`config.mk`:
```
export PLATFORM = ihp-sg13g2
export DESIGN_NAME = pcie_fifo_flush_ctrl
export DESIGN_NICKNAME = d
export VERILOG_FILES = /design/src/rtl/pcie_flush_pkg.sv /design/src/rtl/sat_counter.sv /design/src/rtl/pcie_fifo_flush_ctrl.sv
export SDC_FILE = /design/constraint.sdc
export NUM_CORES = 1
export LEC_CHECK = 0
export BUFFER_PORTS_ARGS = -buffer_cell sg13g2_buf_2
export CAP_MARGIN = 20
export CORE_MARGIN = 20
export CORE_UTILIZATION = 52
export CTS_CLUSTER_DIAMETER = 200
export DETAILED_ROUTE_END_ITERATION = 12
export PLACE_DENSITY = 0.91
export RECOVER_POWER = 50
export SLEW_MARGIN = 20
export SYNTH_ARGS = -nofsm -noshare
export SYNTH_HDL_FRONTEND = slang
export SYNTH_SLANG_ARGS = --single-unit
```
`constraint.sdc`:
```
create_clock -name clk -period 2.32 [get_ports clk]
set_clock_uncertainty 0.05 [all_clocks]
set_input_delay 0.696 -clock clk [delete_from_list [all_inputs] [get_ports clk]]
set_output_delay 0.696 -clock clk [all_outputs]
set_load 0.01 [all_outputs]
```
`src/rtl/pcie_flush_pkg.sv`:
```
// Shared definitions for the PCIe upload FIFO flush sequencer and the reset generator.
package pcie_flush_pkg;

  typedef enum logic [1:0] {
    ST_RUN       = 2'd0,
    ST_GATE      = 2'd1,
    ST_ASSERT    = 2'd2,
    ST_WAIT_BUSY = 2'd3
  } flush_state_e;

  localparam int DEF_DATA_W          = 64;
  localparam int DEF_GUARD_CYCLES    = 8;
  localparam int DEF_RST_HOLD_CYCLES = 16;
  localparam int DEF_BUSY_SETTLE     = 8;
  localparam int DEF_BUSY_TIMEOUT    = 4096;
  localparam int DEF_CNT_W           = 16;

  // Reset-generator sequencing offsets; both blocks derive their timing from these.
  localparam int RSTGEN_FIFO_TRIG_OFFSET = 5000;
  localparam int RSTGEN_RELEASE_OFFSET   = 5100;
  localparam int RSTGEN_DONE_OFFSET      = 8000;

endpackage

```
`src/rtl/sat_counter.sv`:
```
// Saturating up-counter, cleared only by the asynchronous reset.
module sat_counter #(
  parameter int CNT_W = 16
) (
  input  logic             clk,
  input  logic             rst_n,
  input  logic             inc,
  output logic [CNT_W-1:0] cnt
);

  function automatic logic [CNT_W-1:0] sat_inc(input logic [CNT_W-1:0] v);
    return (&v) ? v : v + CNT_W'(1);
  endfunction

  always_ff @(posedge clk or negedge rst_n) begin
    if (!rst_n) begin
      cnt <= '0;
    end else if (inc) begin
      cnt <= sat_inc(cnt);
    end
  end

endmodule

```
`src/rtl/pcie_fifo_flush_ctrl.sv`:
```
// Gates the acquisition stream, pulses the upload FIFO reset and waits for the
// FIFO reset-busy flags to clear before re-opening the write path.
module pcie_fifo_flush_ctrl
  import pcie_flush_pkg::*;
#(
  parameter int DATA_W          = DEF_DATA_W,
  parameter int GUARD_CYCLES    = DEF_GUARD_CYCLES,
  parameter int RST_HOLD_CYCLES = DEF_RST_HOLD_CYCLES,
  parameter int BUSY_SETTLE     = DEF_BUSY_SETTLE,
  parameter int BUSY_TIMEOUT    = DEF_BUSY_TIMEOUT,
  parameter int CNT_W           = DEF_CNT_W
) (
  input  logic              clk,
  input  logic              rst_n,
  input  logic              rst_trig,
  input  logic              din_valid,
  input  logic [DATA_W-1:0] din,
  input  logic              fifo_full,
  input  logic              wr_rst_busy,
  input  logic              rd_rst_busy,
  output logic              fifo_wr_en,
  output logic [DATA_W-1:0] fifo_din,
  output logic              fifo_rst,
  output logic              ready,
  output logic              flush_done,
  output logic              timeout_err,
  output logic [CNT_W-1:0]  drop_cnt
);

  localparam int MAX_GR = (GUARD_CYCLES > RST_HOLD_CYCLES) ? GUARD_CYCLES : RST_HOLD_CYCLES;
  localparam int CNT_MAX = (BUSY_TIMEOUT > MAX_GR) ? BUSY_TIMEOUT : MAX_GR;
  localparam int ST_W = $clog2(CNT_MAX + 1);

  flush_state_e    state;
  logic [ST_W-1:0] st_cnt;
  logic            wr_term;
  logic            settled;
  logic            busy_clear;
  logic            timed_out;

  assign wr_term    = din_valid & (state == ST_RUN) & ~fifo_full & ~wr_rst_busy;
  assign settled    = int'(st_cnt) >= BUSY_SETTLE - 1;
  assign busy_clear = settled & ~wr_rst_busy & ~rd_rst_busy;
  assign timed_out  = int'(st_cnt) == BUSY_TIMEOUT - 1;

  // Flush sequencer: one shared state counter, cleared on every state entry.
  always_ff @(posedge clk or negedge rst_n) begin
    if (!rst_n) begin
      state       <= ST_RUN;
      st_cnt      <= '0;
      fifo_rst    <= 1'b0;
      ready       <= 1'b1;
      flush_done  <= 1'b0;
      timeout_err <= 1'b0;
    end else begin
      flush_done <= 1'b0;
      st_cnt     <= st_cnt + ST_W'(1);
      case (state)
        ST_RUN: begin
          st_cnt <= '0;
          if (rst_trig) begin
            state <= ST_GATE;
            ready <= 1'b0;
          end
        end
        ST_GATE: begin
          if (int'(st_cnt) == GUARD_CYCLES - 1) begin
            state    <= ST_ASSERT;
            st_cnt   <= '0;
            fifo_rst <= 1'b1;
          end
        end
        ST_ASSERT: begin
          if (int'(st_cnt) == RST_HOLD_CYCLES - 1) begin
            state    <= ST_WAIT_BUSY;
            st_cnt   <= '0;
            fifo_rst <= 1'b0;
          end
        end
        ST_WAIT_BUSY: begin
          // A clean exit on the timeout cycle takes priority over the error.
          if (busy_clear || timed_out) begin
            state      <= ST_RUN;
            st_cnt     <= '0;
            ready      <= 1'b1;
            flush_done <= 1'b1;
            if (!busy_clear) begin
              timeout_err <= 1'b1;
            end
          end
        end
        default: begin
          state  <= ST_RUN;
          st_cnt <= '0;
          ready  <= 1'b1;
        end
      endcase
    end
  end

  // Write path: one register stage between upstream and the FIFO.
  always_ff @(posedge clk or negedge rst_n) begin
    if (!rst_n) begin
      fifo_wr_en <= 1'b0;
      fifo_din   <= '0;
    end else begin
      fifo_wr_en <= wr_term;
      fifo_din   <= din;
    end
  end

  sat_counter #(
    .CNT_W (CNT_W)
  ) u_drop_cnt (
    .clk   (clk),
    .rst_n (rst_n),
    .inc   (din_valid & ~wr_term),
    .cnt   (drop_cnt)
  );

endmodule

```
==> key figures, run 1 <==
Status
  – Failing checks: max-fanout violations
  – Status: finished with violations

Setup path
  – Crit. End Element: flip-flop
  – Crit-path max cell delay: 380 ps
  – Worst r2r path cells: 6
  – CP Cell Sequence: nand4_1 -> nor4_2 -> nand2_2 -> nand3b_1 -> buf_1 -> nor2_2
  – Critical-path top delay cell: nand4_1
  – Critical path class: reg -> reg
  – Max FO, Critical Path: 7
  – CP Launch Type: flip-flop
  – WP data required: 2490 ps
  – Crit path arrival time: 1700 ps
  – R2r setup slk: 790 ps
  – Worst flop-to-flop path endpoint: st_cnt[8]
  – R2r startpoint: st_cnt[3]

Pwr
  – NetSw: 0.705 mW
  – VDD IR-drop max: 3.42 mV
  – Seq pwr share: 66.1%
  – Switching Share: 18.0%
  – Clock power share: 24.4%
  – Internal: 3.20 mW
  – Cell Pwr Density: 470 mW/mm^2
  – Tot Pwr: 3.91 mW
  – Comb pwr share: 9.5%
  – Leak: 274 nW

Route
  – Average wire per standard cell: 30.9 um
  – Drt first pass iters: 4
  – Routed wl Metal3: 6150 um
  – Final WL: 13,600 um
  – WL Metal2: 7280 um
  – Residual DRC: 0
  – Starting DRT DRC Count: 137
  – Via density: 5.53
  – Metal4 routed WL: 212 um
  – ANT nets after route: 0
  – Via count: 2,437

Timing
  – Finish-stage setup viols: 0
  – Max-fanout violation count: 1
  – Slew margin rel.: 84.4%
  – Final hold viol count: 0
  – Tcrit/Tclk final: 66.1%
  – RSZ-0062 raised after global routing: no
  – Period minus WS final: 1530 ps
  – Final Max Slew Viols: 0
  – Worst slew pin tran: 391 ps
  – Setup_tns: 0 ps
  – Fmax: 0.652 GHz

Synthesis
  – Yosys reg bits: 100
  – Mean Syn Cell Area: 26.4 sq um
  – Cell variety after synth: 32
  – Sequential area share after synthesis: 76.9%
  – Most used DFF post-synth: dfrbpq_1
  – Synth Instances: 241
  – Post-Syn Area: 0.00637 sq mm
  – Ys Warns: 1
  – Synth Net Count: 312

Floorplan
  – Die area: 0.0227 sq mm
  – Die width: 151 um
  – Initial Util: 54.5%
  – Num rows: 28
  – # IOs: 156
  – Tapcell Cnt: 0
  – Core area: 0.0117 sq mm
  – Die height: 151 um

Global routing
  – First-pass GRT wire length: 19,500 um
  – Total grt overflow: 0
  – Vias in the first global route: 2,544
  – Initial antenna violation count: 0
  – Largest net degree at the start of global routing: 17
  – GRT Util Overall: 8.09%

Run
  – MaxCap Viol Count: 0

Clock tree
  – Later-pin clock latency in the skew report: 340 ps
  – Register clock-pin slew on the reported worst setup and hold paths: 40 ps
  – Post-cts sizing count: 0
  – Post-CTS Hold Fix Bufs: 0
  – CTS Sinks: 100
  – Buffer count from post-CTS setup fixing: 0
  – Longest Clk Path Bufs: 2
  – H-Tree Depth: 4
  – Num CTS Buffers: 17
  – CTS tree: built
  – CTS root buffer: buf_4

Placed design
  – Post-DP HPWL: 11,100 um
  – GPL Wtd Cong: 0.536
  – I/O Buffers: 155
  – Area after DPL: 0.00787 sq mm

Finish
  – Nets: 502
  – Fillcell total: 503
  – Antenna Cells: 0
  – Area Overhead vs Synth: 30.5%
  – Fraction of layout cells with a size suffix above 1: 41.3%
  – Final core utilization: 71.1%
  – Post-route cell area: 0.00831 sq mm

Min path
  – Hold Path End: timeout_err
  – Class of the worst hold path: reg -> reg
  – Hold Crit Start: timeout_err
  – Hold depth: 1
-- sequential cells by signal, summed over array words and instances, names as in the netlist --
register / cells
fifo_din: 64
u_drop_cnt.cnt: 16
st_cnt: 13
state: 2
fifo_rst: 1
fifo_wr_en: 1
flush_done: 1
ready: 1
timeout_err: 1
-- area by class of cell --
type / count / area [sq um] / share of cell area, %
clock buffers: 17 / 392 / 4.72
clock inverters: 12 / 65.3 / 0.786
inverters: 6 / 32.7 / 0.393
multi-input cells: 132 / 1390 / 16.7
flip-flops and latches: 100 / 4900 / 58.9
repair buffers: 174 / 1530 / 18.4
-- critical path: cells and delay by family (launching register included) --
family,cells,cell delay (ps)
buffers and inverters,1,200
flip-flops,1,250
AND/OR/NAND/NOR,5,910
-- per-layer routing --
layer   GRT usage (%)  vias up  part of all wire (%)
Metal3           12.4       44                    45
Metal2           21.0     1101                    53
Metal1              -     1292                     -
Metal5              0        -                     0
Metal4              0        0                   1.6
-- cells in the mapped netlist (2+ instances only) --
| master | n | area share (%) |
|---|---|---|
| nor3_1 | 2 | 0.28 |
| or3_2 | 2 | 0.46 |
| nand3_1 | 8 | 1.1 |
| xor2_1 | 8 | 1.8 |
| nor2_2 | 10 | 1.7 |
| and2_1 | 7 | 1.0 |
| and4_1 | 3 | 0.68 |
| nand2b_1 | 4 | 0.57 |
| nor4_2 | 2 | 0.68 |
| nand4_1 | 9 | 1.5 |
| nor2_1 | 19 | 2.2 |
| inv_1 | 6 | 0.51 |
| o21ai_1 | 6 | 0.85 |
| mux2_1 | 3 | 0.85 |
| a21oi_1 | 10 | 1.4 |
| dfrbpq_1 | 100 | 77 |
| and3_1 | 4 | 0.80 |
| xnor2_1 | 9 | 2.1 |
| nand2_1 | 16 | 1.8 |
-- power groups by stage --
stage               clock, mW  sequential [mW]  combinational, mW
finish                  0.955             2.58              0.371
global route             1.04             2.60              0.413
CTS                     0.971             2.58              0.379
detailed placement          0             2.61              0.376
global placement            0             2.60              0.364
floorplan                   0             2.61              0.176
-- cells in the final DEF, fill, tap and decap left out, types with 4 or more instances in the layout --
cell type,count
buf_2,148
buf_1,26
dfrbpq_1,100
nand2b_1,4
a21oi_1,10
xor2_1,8
nand4_1,9
nor2_1,19
inv_1,18
nand3_1,8
xnor2_1,9
o21ai_1,6
and3_1,4
and2_1,7
buf_8,16
nor2_2,10
nand2_1,16
-- cells by family (layout without fill, tap and decap cells) --
group / count (synthesis) / count (layout) / share of synthesized area (%)
AO/OA/AOI/OAI: 18 / 18 / 2.65
multiplexers: 3 / 3 / 0.854
XOR/XNOR: 17 / 17 / 3.87
buffers and inverters: 9 / 209 / 1.25
AND/OR/NAND/NOR: 94 / 94 / 14.5
flip-flops: 100 / 100 / 76.9
-- stage by stage --
stage | hold WS, ps | instances | worst slack (ps)
6_report | 237 | 441 | 787
5_1_grt | 254 | 441 | 602
4_1_cts | 245 | 441 | 755
3_5_place_dp | 234 | 412 | 565
3_3_place_gp | 224 | 412 | 593
2_1_floorplan | 212 | 241 | 724
-- worst max path at each step --
stage | start | to | depth (start not counted)
final | st_cnt[3] | st_cnt[8] | 6
after global placement | wr_rst_busy | u_drop_cnt.cnt[12] | 6
after CTS | st_cnt[12] | st_cnt[8] | 6
after global routing | st_cnt[12] | st_cnt[8] | 6
after detailed placement | wr_rst_busy | u_drop_cnt.cnt[12] | 6
after floorplan | wr_rst_busy | u_drop_cnt.cnt[12] | 6
Note: power is estimated with default switching activity, not from simulation.
==> inputs of run 2 (changes only) <==
--- a/config.mk
+++ b/config.mk
@@ -8,10 +8,10 @@
 export BUFFER_PORTS_ARGS = -buffer_cell sg13g2_buf_2
 export CAP_MARGIN = 20
 export CORE_MARGIN = 20
-export CORE_UTILIZATION = 52
+export CORE_UTILIZATION = 43
 export CTS_CLUSTER_DIAMETER = 200
 export DETAILED_ROUTE_END_ITERATION = 12
-export PLACE_DENSITY = 0.91
+export PLACE_DENSITY = 0.81
 export RECOVER_POWER = 50
 export SLEW_MARGIN = 20
 export SYNTH_ARGS = -nofsm -noshare
==> constraint.sdc (replaced) <==
create_clock -name clk -period 1.32 [get_ports clk]
set_clock_uncertainty 0.05 [all_clocks]
set_input_delay 0.396 -clock clk [delete_from_list [all_inputs] [get_ports clk]]
set_output_delay 0.396 -clock clk [all_outputs]
set_load 0.01 [all_outputs]
==> run 2 against run 1 <==
  * Critical path type unchanged
  * Critical endpoint is now st_cnt[10]
  * Sequential cell count did not move
  * Setup slack got worse by 690 ps
  * Sequential power up 76%
  * First-iteration DRC count is 23% lower
  * Design area grew 2.1%
  * Global-route usage shrank 0.79 points
  * Sequential share of layout area is 1.2 points lower
  * Worst hold slack worse by 130 ps
  * The run still ends with max-fanout violations unresolved
==> key figures, run 2 (synthesis gave the netlist of run 1 again) <==
Pwr
  – Internal: 5.66 mW (+77%)
  – VDD IR-drop max: 14.5 mV (+320%)
  – Clock power share: 24.5% (about the same)
  – Seq pwr share: 65.4% (-0.7 points)
  – NetSw: 1.27 mW (+81%)
  – Comb pwr share: 10.0% (+0.5 points)
  – Leak: 417 nW (+52%)
  – Switching Share: 18.4% (+0.34 points)
  – Cell Pwr Density: 816 mW/mm^2 (+74%)

Finish
  – Reg with most FFs: fifo_din
  – Fraction of layout cells with a size suffix above 1: 41.2% (-0.055 points)
  – Multi-input logic area: 0.00140 sq mm (+0.26%)
  – Area Overhead vs Synth: 33.3%
  – Most common cell after layout, fill and taps aside: buf_2
  – Register area: 0.00490 sq mm (about the same)
  – Nets: 522 (+4.0%)
  – Largest regs: fifo_din: 64 flops, u_drop_cnt.cnt: 16 flops, st_cnt: 13 flops
  – Fillcell total: 718 (+43%)
  – Antenna Cells: 0 (unchanged)
  – Highest-count cells in the layout ignoring fill and taps: 150 x buf_2, 98 x dfrbpq_1, 41 x buf_1
  – Max reg flops: 64 (unchanged)

Timing
  – Max-fanout violation count: 1 (unchanged)
  – Tcrit/Tclk final: 92.9% (+27 points)
  – RSZ-0062 raised after global routing: no
  – Slew margin rel.: 90.0% (+5.6 points)
  – Period minus WS final: 1230 ps (-306 ps)
  – Worst slew pin tran: 250 ps (-141 ps)
  – Final setup margin: 93.5 ps (-694 ps)
  – Final Max Slew Viols: 0 (unchanged)
  – Final hold viol count: 0 (unchanged)
  – Finish-stage setup viols: 0 (unchanged)
  – Fmax: 0.815 GHz (+25%)
  – Hold Slack: 103 ps (-134 ps)
  – Setup_tns: 0 ps (unchanged)

Floorplan
  – Core area: 0.0142 sq mm (+22%)
  – Initial Util: 44.8% (-9.8 points)
  – Die width: 162 um (+7.3%)
  – # IOs: 156 (unchanged)
  – Tapcell Cnt: 0 (unchanged)
  – Die height: 162 um (+7.3%)
  – Num rows: 31 (+11%)
  – Die area: 0.0262 sq mm (+15%)

Status
  – Failing checks: max-fanout violations
  – Status: finished with violations

Clock tree
  – CTS Sinks: 100 (unchanged)
  – CTS root buffer: buf_4
  – H-Tree Depth: 4 (unchanged)
  – Later-pin clock latency in the skew report: 330 ps (about the same)
  – Post-CTS Hold Fix Bufs: 0 (unchanged)
  – Longest Clk Path Bufs: 2 (unchanged)
  – Register clock-pin slew on the reported worst setup and hold paths: 40 ps (about the same)
  – Num CTS Buffers: 17 (unchanged)
  – CTS tree: built

Setup path
  – Crit path arrival time: 1390 ps (-310 ps)
  – CP Launch Type: flip-flop
  – WP data required: 1480 ps (-1010 ps)
  – Crit. End Element: flip-flop
  – Max FO, Critical Path: 5 (-2)
  – Critical path class: reg -> reg

Global routing
  – First-pass GRT wire length: 20,800 um (+6.4%)
  – Vias in the first global route: 2,639 (+3.7%)
  – Total grt overflow: 0 (unchanged)
  – GRT Util Overall: 7.30% (-0.79 points)
  – Largest net degree at the start of global routing: 17 (unchanged)
  – Initial antenna violation count: 0 (unchanged)

Min path
  – Class of the worst hold path: in -> reg

Placed design
  – Post-DP HPWL: 11,000 um (-0.24%)
  – I/O Buffers: 155 (unchanged)
  – GPL Wtd Cong: 0.600 (+12%)
  – DP Worst Slack: -64.7 ps (-629 ps)

Route
  – Drt first pass iters: 4 (unchanged)
  – ANT nets after route: 0 (unchanged)
  – Starting DRT DRC Count: 106 (-23%)
  – Via count: 2,544 (+4.4%)
  – Residual DRC: 0 (unchanged)
  – Final WL: 14,200 um (+4.3%)
  – Average wire per standard cell: 30.9 um (-0.20%)
  – Via density: 5.52 (-0.14%)

Run
  – MaxCap Viol Count: 0 (unchanged)
==> run 2: final timing paths <==
path                            depth (start not counted)                 to         from  slack [ps]
worst max register to register                          7         st_cnt[10]    st_cnt[0]          90
min in group asynchronous                               1  u_drop_cnt.cnt[4]        rst_n         310
worst max-delay path                                    7         st_cnt[10]    st_cnt[0]          90
worst min-delay path                                    1       fifo_din[15]      din[15]         100
worst min register to register                          1        timeout_err  timeout_err         230
max in group asynchronous                               4       fifo_din[56]        rst_n         150
==> run 2: layout make-up <==
| class | count | share of cell area [%] |
|---|---|---|
| clock buffers | 17 | 4.62 |
| clock inverters | 12 | 0.769 |
| inverters | 6 | 0.385 |
| multi-input cells | 132 | 16.4 |
| flip-flops and latches | 100 | 57.7 |
| repair buffers | 194 | 20.0 |
==> run 2: repair_timing <==
action	in CTS	in global routing
resized for setup	0	4
setup buffers	0	7
setup endpoints to repair	0	17
==> run 2: critical path, cell delays in order, from the launching register on <==
cell and delay, ps:
dfrbpq_1 240, nand4_1 120, buf_2 120, nor4_2 210
nand2_2 110, nand3b_1 80, buf_2 140, nor2_2 50
==> run 2: metrics by stage <==
step                util, %  std cells  instance area [sq um]  power, mW
detailed placement     56.5        425                   8030       5.27
global placement       56.5        425                   8030       5.25
finish                 59.7        461                   8490       6.93
global route           59.7        461                   8490       7.18
floorplan                 -        241                   6370       4.89
CTS                    59.7        454                   8490       6.99
==> run 2: metal layers <==
| layer | vias up | routed length, um | track usage [%] |
|---|---|---|---|
| Metal1 | 1328 | - | - |
| Metal2 | 1185 | 7710 | 18.5 |
| Metal3 | 31 | 6430 | 11.5 |
| Metal4 | 0 | 92 | 0 |
| Metal5 | - | 0 | 0 |
==> run 2: power groups by stage <==
stage                     sequential (mW)  combinational, mW  clock, mW
after global placement               4.56              0.686          0
after CTS                            4.53              0.708       1.76
after detailed placement             4.57              0.702          0
after floorplan                      4.59              0.309          0
after global routing                 4.55              0.765       1.86
final                                4.53              0.695       1.70
